`config.mk`:
```
export PLATFORM = asap7
export DESIGN_NAME = ahb_apb_bridge_mp
export DESIGN_NICKNAME = d
export VERILOG_FILES = /design/src/rtl/ahb_apb_bridge_mp.sv
export SDC_FILE = /design/constraint.sdc
export NUM_CORES = 1
export LEC_CHECK = 0
export BUFFER_PORTS_ARGS = -buffer_cell BUFx2_ASAP7_75t_R
export CAP_MARGIN = 20
export CORE_MARGIN = 1
export CORE_UTILIZATION = 40
export CORNER = TC
export DETAILED_ROUTE_END_ITERATION = 7
export PLACE_DENSITY = 0.72
export SYNTH_ARGS = -nofsm -noshare
export SYNTH_HDL_FRONTEND = slang
export SYNTH_SLANG_ARGS = --single-unit
```
`constraint.sdc`:
```
# times in ps, capacitances in fF
create_clock -name Hclk -period 390 [get_ports Hclk]
set_clock_uncertainty 15 [all_clocks]
set_input_delay 58.5 -clock Hclk [delete_from_list [all_inputs] [get_ports Hclk]]
set_output_delay 58.5 -clock Hclk [all_outputs]
set_load 0.5 [all_outputs]
```
`src/rtl/ahb_apb_bridge_mp.sv`:
```
// AHB-to-APB bridge with a decoded one-hot select over NUM_SLV APB targets.
// APB wait states stretch HREADYOUT; slave errors become a two-cycle AHB ERROR.
module ahb_apb_bridge_mp #(
    parameter int ADDR_W  = 32,
    parameter int DATA_W  = 32,
    parameter int NUM_SLV = 4,
    parameter int SLV_LSB = 12,
    parameter int IDX_W   = 2
) (
    input  logic                      Hclk,
    input  logic                      Hrstn,
    input  logic                      Hsel_APB,
    input  logic [1:0]                Htrans,
    input  logic                      Hwrite,
    input  logic                      Hready_in,
    input  logic [ADDR_W-1:0]         Haddr,
    input  logic [DATA_W-1:0]         Hwdata,
    output logic                      Hready_out,
    output logic [1:0]                Hresp,
    output logic [DATA_W-1:0]         Hrdata,
    output logic [ADDR_W-1:0]         Paddr,
    output logic [DATA_W-1:0]         Pwdata,
    output logic                      Pwrite,
    output logic [NUM_SLV-1:0]        Pselx,
    output logic                      Penable,
    input  logic [NUM_SLV*DATA_W-1:0] Prdata,
    input  logic [NUM_SLV-1:0]        Pready,
    input  logic [NUM_SLV-1:0]        Pslverr
);

    typedef enum logic [2:0] {
        S_IDLE,
        S_WWAIT,
        S_SETUP,
        S_ACCESS,
        S_ERR1,
        S_ERR2
    } state_t;

    // NUM_SLV fits in IDX_W+1 bits because 2**IDX_W >= NUM_SLV.
    localparam logic [IDX_W:0] NUM_SLV_L = (IDX_W + 1)'(NUM_SLV);

    state_t              state_q, state_d;
    logic [ADDR_W-1:0]   paddr_q, paddr_d;
    logic [DATA_W-1:0]   pwdata_q, pwdata_d;
    logic                pwrite_q, pwrite_d;
    logic [IDX_W-1:0]    idx_q, idx_d;

    logic                valid;
    logic [IDX_W-1:0]    h_idx;
    logic                h_oor;
    logic                pready_sel;
    logic                pslverr_sel;
    logic [DATA_W-1:0]   prdata_sel;
    logic                done_ok;
    logic                accept_ok;
    logic                unused_htrans0;

    assign unused_htrans0 = Htrans[0];

    assign valid = Hsel_APB & Htrans[1] & Hready_in;
    assign h_idx = Haddr[SLV_LSB +: IDX_W];
    assign h_oor = ({1'b0, h_idx} >= NUM_SLV_L);

    // Mux the response of the currently addressed slave only.
    always_comb begin
        pready_sel  = 1'b0;
        pslverr_sel = 1'b0;
        prdata_sel  = '0;
        for (int i = 0; i < NUM_SLV; i++) begin
            if (idx_q == IDX_W'(i)) begin
                pready_sel  = Pready[i];
                pslverr_sel = Pslverr[i];
                prdata_sel  = Prdata[i*DATA_W +: DATA_W];
            end
        end
    end

    assign done_ok   = (state_q == S_ACCESS) & pready_sel & ~pslverr_sel;
    assign accept_ok = (state_q == S_IDLE) | (state_q == S_ERR2) | done_ok;

    // Next-state and next-register computation; acceptance overrides the
    // per-state transition when the bridge is ready for a new address phase.
    always_comb begin
        state_d  = state_q;
        paddr_d  = paddr_q;
        pwdata_d = pwdata_q;
        pwrite_d = pwrite_q;
        idx_d    = idx_q;
        case (state_q)
            S_WWAIT: begin
                pwdata_d = Hwdata;
                state_d  = S_SETUP;
            end
            S_SETUP:  state_d = S_ACCESS;
            S_ACCESS: begin
                if (pready_sel && pslverr_sel) begin
                    state_d = S_ERR1;
                end
            end
            S_ERR1:   state_d = S_ERR2;
            default:  state_d = state_q;
        endcase
        if (accept_ok) begin
            if (valid) begin
                paddr_d  = Haddr;
                pwrite_d = Hwrite;
                idx_d    = h_idx;
                if (h_oor) begin
                    state_d = S_ERR1;
                end else if (Hwrite) begin
                    state_d = S_WWAIT;
                end else begin
                    state_d = S_SETUP;
                end
            end else begin
                state_d = S_IDLE;
            end
        end
    end

    // State and APB-side registers; reset aborts any transfer in flight.
    always_ff @(posedge Hclk or negedge Hrstn) begin
        if (!Hrstn) begin
            state_q  <= S_IDLE;
            paddr_q  <= '0;
            pwdata_q <= '0;
            pwrite_q <= 1'b0;
            idx_q    <= '0;
        end else begin
            state_q  <= state_d;
            paddr_q  <= paddr_d;
            pwdata_q <= pwdata_d;
            pwrite_q <= pwrite_d;
            idx_q    <= idx_d;
        end
    end

    // One-hot select driven only while an APB access is in progress.
    always_comb begin
        Pselx = '0;
        for (int i = 0; i < NUM_SLV; i++) begin
            Pselx[i] = ((state_q == S_SETUP) || (state_q == S_ACCESS))
                       && (idx_q == IDX_W'(i));
        end
    end

    assign Penable    = (state_q == S_ACCESS);
    assign Paddr      = paddr_q;
    assign Pwdata     = pwdata_q;
    assign Pwrite     = pwrite_q;
    assign Hready_out = (state_q == S_IDLE) | (state_q == S_ERR2) | done_ok;
    assign Hresp      = ((state_q == S_ERR1) || (state_q == S_ERR2)) ? 2'b01
                                                                      : 2'b00;
    assign Hrdata     = (done_ok && !pwrite_q) ? prdata_sel : '0;

endmodule

```
==> results of run 1 <==
-- cell families after synthesis --
| group | after synthesis |
|---|---|
| fa+ha+maj | 1 |
| other cells | 2 |
| buf+inv | 136 |
| xor+xnor | 1 |
| simple gates | 315 |
| flops | 68 |
| compound gates | 176 |
-- where the power goes --
group	total [mW]	internal [mW]	switching (mW)	leakage (nW)
Clock	0.146	0.0606	0.0859	2.04
Combinational	0.709	0.396	0.313	85.9
Sequential	0.286	0.244	0.0412	10.6
-- layout make-up --
type / count / area (um^2)
clock buffer: 10 / 1.12
tie: 69 / 3.02
fill: 1150 / 87.4
tap: 104 / 3.03
multi-input combinational: 493 / 46.7
inverter: 71 / 3.22
timing repair buffer: 378 / 29.1
sequential: 68 / 25.8
clock inverter: 6 / 0.758
-- state kept, by name, summed over array words and instances, names as in the netlist --
register / flops
Pwdata: 32
Paddr: 32
state_q: 3
Pwrite: 1
-- timing repair --
item / in CTS / in global routing
pin swaps: 1 / 0
gates resized for setup: 32 / 2
hold buffers: 32 / 1
setup buffers: 5 / 2
setup endpoints to repair: 33 / 34
cloned: 2 / 0
hold endpoints to repair: 32 / 5
-- cells in the final DEF, fill, tap and decap left out, drive strengths merged --
cell and instances:
OR2 33, AO221 1, OA22 1, AOI21 2, AO33 1, TIELO 1
AND3 36, NOR2 33, OAI21 1, OR4 3, MAJ 1, OA211 64
INV 76, CKINVDC 1, BUF 388, AND2 71, NAND2 2, AO21 100
OR3 132, AO211 2, AND4 4, NAND3 1, XNOR2 1, OA21 1
AOI211 1, DFFASRHQN 68, AOI221 2, TIEHI 68
-- worst max-delay path by stage --
stage / depth (start not counted) / endpoint / slack (ps)
final: 7 / Hrdata[8] / -44
after global routing: 7 / Hrdata[8] / -47
after CTS: 7 / Hrdata[8] / -34
after detailed placement: 7 / Hrdata[8] / 22
after global placement: 7 / Hrdata[8] / 21
after floorplan: 7 / Hrdata[0] / 53
-- layer usage --
metal,up-vias,GRT usage,wire (um)
M2,4087,0.228,824
M6,0,0,0
M1,3111,-,-
M5,2,0.0280,104
M4,124,0.0793,458
M7,-,0,0
M3,676,0.208,1110
-- worst max-delay path, stage by stage (launching register included) --
cell and delay [ps]:
DFFASRHQNx1 69, BUFx6f 28, BUFx5 38, AND2x2 38, AO21x1 26, OR2x2 25, OA211x2 34, BUFx2 20
==> impl_metrics.csv, run 1 <==
group,metric,value,unit
synthesis,post_synth_and_or_nand_nor_area_fraction,0.345,
sta,fmax,2310,MHz
cts,max-clock-path-buffers,2,
layout,layoutNonFillerInstCount,1199,
sta,endpoints_failing_hold,0,
layout,layout-area-overhead-vs-synth,37.9,%
global_route,maximum_number_of_pins_on_one_net_before_global_route_repair,69,
cts,clkLatencyLatePin,64,ps
synthesis,synth_common_cells,"OR3x1, AO21x1, AND2x2, DFFASRHQNx1, INVx1",
pwr,max-vdd-ir-drop,4.22,mV
synthesis,post_synth_num_cell_types,35,
run_status,violations,"setup timing",
critical_path,worst-endpoint-required,317,ps
synthesis,synth_comb_area_leader,"simple AND/OR/NAND/NOR gates",
critical_path,critical_path.endpoint_type,"primary output",
placed_design,numPlacedInstances,1141,
route,route.final.wire_length,2500,um
route,route.detailed.vias_per_inst,6.67,
synthesis,avgSynthCellArea,0.117,um^2
pwr,power_density,10100,nW/um^2
synthesis,synth_sequential_area_ratio,0.315,
critical_path,worst_case_register_to_register_setup_slack,43,ps
critical_path,timing.critical_path.fanout_max,50,
synthesis,synth.area.top_cells,"DFFASRHQNx1, OR3x1, AO21x1, OA211x2, AND2x2",
critical_path,crit_arrival,360,ps
route,drtAntennaViolNets,0,
sta,timing.final.max_slew_violations,0,
pwr,power.leakage,98.5,nW
floorplan,starting_density_of_the_core,0.409,
sta,fin_setup_tns,-1022,ps
critical_path,timing.setup.critical_path_class,"flop to primary output",
route,total_number_of_vias,8000,
cts,cts-htree-levels,3,
floorplan,die-area,266,um^2
synthesis,synthXorXnorAreaFrac,0.00214,
route,drcViolationCount,0,
synthesis,yosys.area.top_type,"DFFASRHQNx1",
floorplan,coreArea,200,um^2
hold_path,hold-path-endpoint,"Pwdata[1]",
layout,final_cell_area,113,um^2
synthesis,most_instantiated_flip_flop_cell_in_the_synthesis_netlist,"DFFASRHQNx1",
pwr,design_power_total,1.14,mW
placed_design,gp_routability_congestion,0.606,
placed_design,hpwlAfterDp,1810,um
critical_path,worstReg2RegStart,"Paddr[13]",
synthesis,yosysTopAreaCellShare,0.315,
critical_path,r2r.worst_path.cells,9,
synthesis,adder_cell_area_share_of_the_yosys_netlist,0.00160,
route,number_of_detailed_route_iterations_in_the_first_pass,4,
sta,post-route-worst-setup-slack,-43.8,ps
layout,share_of_cells_above_drive_strength_1,0.553,
sta,final_number_of_setup_violating_endpoints,33,
synthesis,synth-compound-area-share,0.222,
hold_path,min_path_type,"input pin to flop",
cts,cell_at_the_root_of_the_clock_tree,"BUFx4",
cts,number_of_clock_sinks,68,
global_route,grt_usage,0.110,
cts,clk_pin_slew_worst_paths,26,ps
sta,period_minus_slack,434,ps
layout,final_net_count,1297,
placed_design,port_buffers,309,
synthesis,synth.cell_area,81.8,um^2
run,maxCapViolations,0,
synthesis,synthesis.yosys.warnings,1,
floorplan,pin_count,312,
global_route,via_count_of_the_first_global_routing_pass,7420,
synthesis,async_reset_ff_frac,1.00,
route,wl_per_cell,2.08,um
sta,max_slew.worst_pin.slew,136,ps
route,drtIter0Drc,215,
floorplan,die_height,16.3,um
critical_path,critical_path.reg2reg.endpoint,"state_q[0]",
synthesis,synth_cells,699,
sta,whs,12.9,ps
sta,setup_repair_after_global_routing_missed_its_margin,"yes",
global_route,grt_overflow,0,
global_route,grt_pass1_wl,3750,um
hold_path,min_delay_path_depth,3,
hold_path,hold_path.startpoint,"Hwdata[1]",
cts,numCtsBuffers,9,
floorplan,die_width,16.3,um
synthesis,synth_most_common_cell,"OR3x1",
floorplan,placement_rows,52,
cts,tritoncts_clock_tree,"built",
critical_path,crit_start,"Paddr[13]",
run_status,status,"finished with violations",
placed_design,pre_cts_ws,22.1,ps
sta,max-slew-margin-rel,0.575,
sta,finalCritPeriodShare,1.11,
placed_design,placed_area,107,um^2
layout,post-route-util,0.563,
layout,antenna_cells_inserted,0,
critical_path,crit_path_start_kind,"flop",
synthesis,number_of_synthesized_register_bits,68,
Note: power is estimated with default switching activity, not from simulation.
==> run 2, diff against run 1 <==
--- a/config.mk
+++ b/config.mk
@@ -10,6 +10,7 @@
 export CORE_MARGIN = 1
 export CORE_UTILIZATION = 40
 export CORNER = TC
+export CTS_BUF_LIST = BUFx8_ASAP7_75t_R
 export DETAILED_ROUTE_END_ITERATION = 7
 export PLACE_DENSITY = 0.72
 export SYNTH_ARGS = -nofsm -noshare
==> run 2 against run 1 <==
The run still ends with setup timing unresolved. Combinational power is 3% lower. Via count is 2.4% lower. Cell area is 2.3% lower. Critical path depth stayed put. Maximum frequency is 2.5% higher. Register-to-register slack worse by 3 ps. Total power is 1.1% higher. Setup slack better by 10 ps. Sequential share of layout area is 0.54 points higher. Final cell count is 3.0% lower. Critical path type unchanged. Largest power group unchanged.
==> impl_metrics.csv, run 2 (synthesis gave the netlist of run 1 again) <==
group,metric,value,unit
run_status,status,"finished with violations",
run_status,violations,"setup timing",
route,wl_per_cell,2.09,um
placed_design,numPlacedInstances,1141,
sta,max_slew.worst_pin.slew,135,ps
floorplan,die-area,266,um^2
hold_path,min_path_type,"input pin to flop",
floorplan,die_height,16.3,um
pwr,max-vdd-ir-drop,3.89,mV
floorplan,pin_count,312,
critical_path,timing.setup.critical_path_class,"flop to primary output",
cts,cell_at_the_root_of_the_clock_tree,"BUFx8",
global_route,via_count_of_the_first_global_routing_pass,7153,
layout,share_of_cells_above_drive_strength_1,0.537,
route,drtIter0Drc,196,
placed_design,gp_routability_congestion,0.606,
sta,setup_repair_after_global_routing_missed_its_margin,"yes",
sta,final_number_of_setup_violating_endpoints,33,
cts,cts-htree-levels,3,
layout,layout.filler_cells,1185,
route,route.detailed.vias_per_inst,6.72,
route,total_number_of_vias,7810,
cts,number_of_clock_sinks,68,
floorplan,starting_density_of_the_core,0.409,
cts,max-clock-path-buffers,2,
global_route,maximum_number_of_pins_on_one_net_before_global_route_repair,69,
placed_design,hpwlAfterDp,1810,um
pwr,design_power_total,1.15,mW
layout,most_frequent_cells_in_the_layout,"BUFx2, OR3x1, AO21x1, AND2x2",
layout,layout.cells.most_common,"BUFx2",
run,maxCapViolations,0,
cts,clkLatencyLatePin,54,ps
pwr,power_density,10500,nW/um^2
placed_design,placed_area,107,um^2
layout,final_cell_area,110,um^2
cts,cts_hold_repair.buffers,0,
global_route,grt_pass1_wl,3670,um
sta,endpoints_failing_hold,0,
critical_path,crit_arrival,350,ps
layout,antenna_cells_inserted,0,
critical_path,r2r.worst_path.cells,7,
route,route.final.wire_length,2430,um
sta,timing.final.max_slew_violations,0,
critical_path,crit_path_start_kind,"flop",
floorplan,coreArea,200,um^2
cts,clk_pin_slew_worst_paths,17,ps
placed_design,port_buffers,309,
sta,fmax,2360,MHz
sta,post-route-worst-setup-slack,-33.4,ps
floorplan,die_width,16.3,um
sta,finalCritPeriodShare,1.09,
layout,layout-area-overhead-vs-synth,34.7,%
sta,max-slew-margin-rel,0.580,
route,drtAntennaViolNets,0,
route,number_of_detailed_route_iterations_in_the_first_pass,4,
hold_path,min_delay_path_depth,2,
layout,final_net_count,1261,
layout,layoutNonFillerInstCount,1163,
floorplan,placement_rows,52,
critical_path,worst-endpoint-required,317,ps
cts,tritoncts_clock_tree,"built",
sta,period_minus_slack,423,ps
route,drcViolationCount,0,
global_route,grt_overflow,0,
cts,numCtsBuffers,9,
critical_path,timing.critical_path.fanout_max,50,
global_route,grt_usage,0.108,
pwr,power.leakage,95.3,nW
critical_path,critical_path.endpoint_type,"primary output",
==> run 2: cell types whose count changed in the layout (fill, tap and decap cells not counted), sizes merged <==
cell,before,now
BUF,388,351
INV,76,77
==> run 2: area by class of cell <==
cell class | instances | area [um^2] | area share
tie cells | 69 | 3.02 | 0.0274
well taps | 104 | 3.03 | 0.0275
clock inverters | 7 | 0.816 | 0.00741
inverters | 71 | 3.24 | 0.0294
flip-flops and latches | 68 | 25.8 | 0.234
clock buffers | 9 | 1.57 | 0.0143
multi-input cells | 493 | 46.7 | 0.424
repair buffers | 342 | 26.0 | 0.236
==> run 2: routing by layer <==
layer / up-vias / track usage / part of all wire / wire (um)
M1: 3039 / - / - / -
M2: 3973 / 0.225 / 0.34 / 816
M3: 659 / 0.197 / 0.43 / 1040
M4: 135 / 0.0790 / 0.18 / 447
M5: 4 / 0.0309 / 0.052 / 126
M6: 0 / 0 / 0 / 0
M7: - / 0 / 0 / 0
==> run 2: path summary, 6_finish.rpt <==
check | start | end | slack (ps)
max in group asynchronous | Hrstn | Pwdata[25] | 305
min in group asynchronous | Hrstn | Paddr[29] | 12
setup / recovery | Paddr[13] | Hrdata[8] | -33
hold reg to reg | Pwdata[4] | Pwdata[4] | 61
hold / removal | Hwdata[18] | Pwdata[18] | 9
setup reg to reg | state_q[2] | Paddr[9] | 40
==> run 2: critical path: stages (launching register included) <==
cell,delay (ps)
DFFASRHQNx1,66
BUFx6f,28
BUFx5,38
AND2x2,39
AO21x1,27
OR2x2,25
OA211x2,34
BUFx2,20
==> run 2: where the power goes <==
part | total [mW] | internal (mW) | leakage [nW] | switching, mW
logic | 0.690 | 0.384 | 81.9 | 0.307
clock network | 0.176 | 0.0873 | 2.85 | 0.0891
registers | 0.287 | 0.246 | 10.6 | 0.0415
==> run 2: per-stage QoR <==
step	setup WS, ps	hold slack [ps]	util	TNS [ps]
after global placement	21.1	60.9	0.535	0
after global routing	-37.4	5.52	0.550	-1096
after CTS	-24.1	7.14	0.550	-682
after detailed placement	22.1	61.3	0.535	0
final	-33.4	8.68	0.550	-705
after floorplan	53.0	22.3	-	0
==> run 2: repair_timing <==
action,4_1_cts,5_1_grt
pin swaps,2,0
setup buffers,4,0
cloned,2,0
gates resized for setup,11,0
endpoints found under the setup margin,33,33
==> run 3, diff against run 2 <==
--- a/config.mk
+++ b/config.mk
@@ -8,11 +8,11 @@
 export BUFFER_PORTS_ARGS = -buffer_cell BUFx2_ASAP7_75t_R
 export CAP_MARGIN = 20
 export CORE_MARGIN = 1
-export CORE_UTILIZATION = 40
+export CORE_UTILIZATION = 50
 export CORNER = TC
 export CTS_BUF_LIST = BUFx8_ASAP7_75t_R
 export DETAILED_ROUTE_END_ITERATION = 7
-export PLACE_DENSITY = 0.72
+export PLACE_DENSITY = 0.86
 export SYNTH_ARGS = -nofsm -noshare
 export SYNTH_HDL_FRONTEND = slang
 export SYNTH_SLANG_ARGS = --single-unit
==> run 3 against run 2 <==
Setup slack improved by 20 ps. The run still ends with setup timing unresolved. First-iteration DRC count is 19% higher. Largest cell class unchanged. Critical endpoint is now Hready_out. Routed wire length shrank 3.7%.
==> impl_metrics.csv, run 3 (synthesis gave the netlist of run 1 again) <==
group,metric,value,unit
run_status,status,"finished with violations",
run_status,violations,"setup timing",
cts,cts-htree-levels,3,
route,drtIter0Drc,233,
layout,layout-area-overhead-vs-synth,35.3,%
layout,final_cell_area,111,um^2
cts,number_of_clock_sinks,68,
cts,tritoncts_clock_tree,"built",
layout,final_net_count,1264,
critical_path,crit_path_start_kind,"flop",
pwr,power_density,10500,nW/um^2
cts,numCtsBuffers,9,
cts,max-clock-path-buffers,2,
layout,share_of_cells_above_drive_strength_1,0.539,
critical_path,worst_case_register_to_register_setup_slack,41,ps
floorplan,die-area,219,um^2
sta,final_number_of_setup_violating_endpoints,33,
critical_path,critical-path-max-stage-delay,60,ps
global_route,grt_usage,0.127,
global_route,maximum_number_of_pins_on_one_net_before_global_route_repair,67,
route,number_of_detailed_route_iterations_in_the_first_pass,4,
sta,whs,7.08,ps
sta,max-slew-margin-rel,0.505,
global_route,grt_pass1_wl,3560,um
floorplan,die_height,14.8,um
critical_path,r2r.worst_path.cells,7,
placed_design,gp_routability_congestion,0.591,
route,route.detailed.vias_per_inst,6.91,
placed_design,placed_area,107,um^2
sta,max_slew.worst_pin.slew,158,ps
cts,clk_pin_slew_worst_paths,17,ps
critical_path,crit_start,"Paddr[13]",
cts,cell_at_the_root_of_the_clock_tree,"BUFx8",
global_route,via_count_of_the_first_global_routing_pass,7403,
placed_design,port_buffers,309,
critical_path,critical_path.reg2reg.endpoint,"Paddr[28]",
hold_path,min_path_type,"input pin to async pin",
route,wl_per_cell,2.02,um
pwr,design_power_total,1.16,mW
run,maxCapViolations,0,
layout,layout.cells.most_common,"BUFx2",
route,drcViolationCount,0,
floorplan,coreArea,162,um^2
layout,antenna_cells_inserted,0,
floorplan,pin_count,312,
sta,endpoints_failing_hold,0,
critical_path,worstSetupEndpoint,"Hready_out",
sta,fmax,2480,MHz
critical_path,crit_path_top_delay_cell,"DFFASRHQNx1",
critical_path,worstReg2RegStart,"state_q[0]",
layout,post-route-util,0.684,
sta,finalCritPeriodShare,1.03,
cts,clkLatencyLatePin,53,ps
critical_path,worst_path_most_repeated_cell,"BUFx6f",
floorplan,starting_density_of_the_core,0.506,
critical_path,crit_arrival,330,ps
sta,period_minus_slack,403,ps
route,route.final.wire_length,2340,um
floorplan,die_width,14.8,um
critical_path,timing.critical_path.fanout_max,37,
sta,timing.final.max_slew_violations,0,
sta,setup_repair_after_global_routing_missed_its_margin,"yes",
critical_path,critical_path.endpoint_type,"primary output",
placed_design,hpwlAfterDp,1750,um
critical_path,crit_chain,"BUFx6f > AND2x4 > AOI211x1 > AOI221x1 > BUFx6f > BUFx10 > AO21x1 > BUFx2",
critical_path,worst-endpoint-required,317,ps
route,drtAntennaViolNets,0,
critical_path,timing.setup.critical_path_class,"flop to primary output",
placed_design,pre_cts_ws,11.7,ps
global_route,grt_overflow,0,
layout,most_frequent_cells_in_the_layout,"BUFx2, OR3x1, AO21x1, AND2x2",
sta,post-route-worst-setup-slack,-13.2,ps
pwr,power.leakage,97.3,nW
pwr,max-vdd-ir-drop,3.61,mV
route,total_number_of_vias,7983,
floorplan,placement_rows,47,
## run 3: cell count changes in the layout (fill, tap and decap cells not counted), moves of 2 or more
cell | previous run | this run
BUFx6f | 9 | 11
BUFx2 | 310 | 293
INVx5 | 3 | 1
INVx3 | 4 | 2
INVx6 | 0 | 3
BUFx3 | 20 | 37
AND3x4 | 0 | 2
## run 3: worst min path at each step
stage | to | from | depth (start not counted) | slack, ps
2_1_floorplan | Paddr[0] | Hrstn | 0 | 22
3_3_place_gp | Pwdata[1] | Pwdata[1] | 2 | 61
3_5_place_dp | Pwdata[22] | Pwdata[22] | 2 | 62
4_1_cts | Pwdata[28] | Hwdata[28] | 2 | 8
5_1_grt | Pwdata[27] | Hwdata[27] | 2 | 7
6_report | Pwdata[0] | Hrstn | 1 | 7
## run 3: area by class of cell
class | count | area (um^2)
clock inverter | 7 | 0.627
tie | 69 | 3.02
timing repair buffer | 342 | 26.4
fill | 849 | 51.1
sequential | 68 | 25.8
tap | 94 | 2.74
multi-input combinational | 496 | 47.2
clock buffer | 9 | 1.57
inverter | 71 | 3.25
## run 3: stage by stage
stage | setup TNS [ps] | instances
2_1_floorplan | 0 | 766
3_3_place_gp | 0 | 1130
3_5_place_dp | 0 | 1130
4_1_cts | -317 | 1156
5_1_grt | -624 | 1156
6_report | -269 | 1156
## run 3: critical path, delay by kind of cell (launching register included)
kind | cells | cell delay [ps]
AOI/OAI and AO/OA | 3 | 73
buffers and inverters | 4 | 103
DFF | 1 | 60
and+or+nand+nor | 1 | 24
## run 3: metal layers
layer | GRT usage | routed length, um | vias up
M1 | - | - | 3051
M2 | 0.252 | 700 | 4015
M3 | 0.246 | 1070 | 764
M4 | 0.0807 | 423 | 153
M5 | 0.0490 | 149 | 0
M6 | 0 | 0 | 0
M7 | 0 | 0 | -
## run 3: timing repair
action,CTS,global route
pin swaps,19,1
cloned,3,0
setup endpoints to repair,33,33
gates resized for setup,31,1
hold buffers,0,0
setup buffers,7,0
## run 3: power by group
part	internal, mW	leakage (nW)	total, mW	switching (mW)
registers	0.246	10.6	0.287	0.0411
clock network	0.0875	2.89	0.174	0.0866
logic	0.387	83.8	0.697	0.310
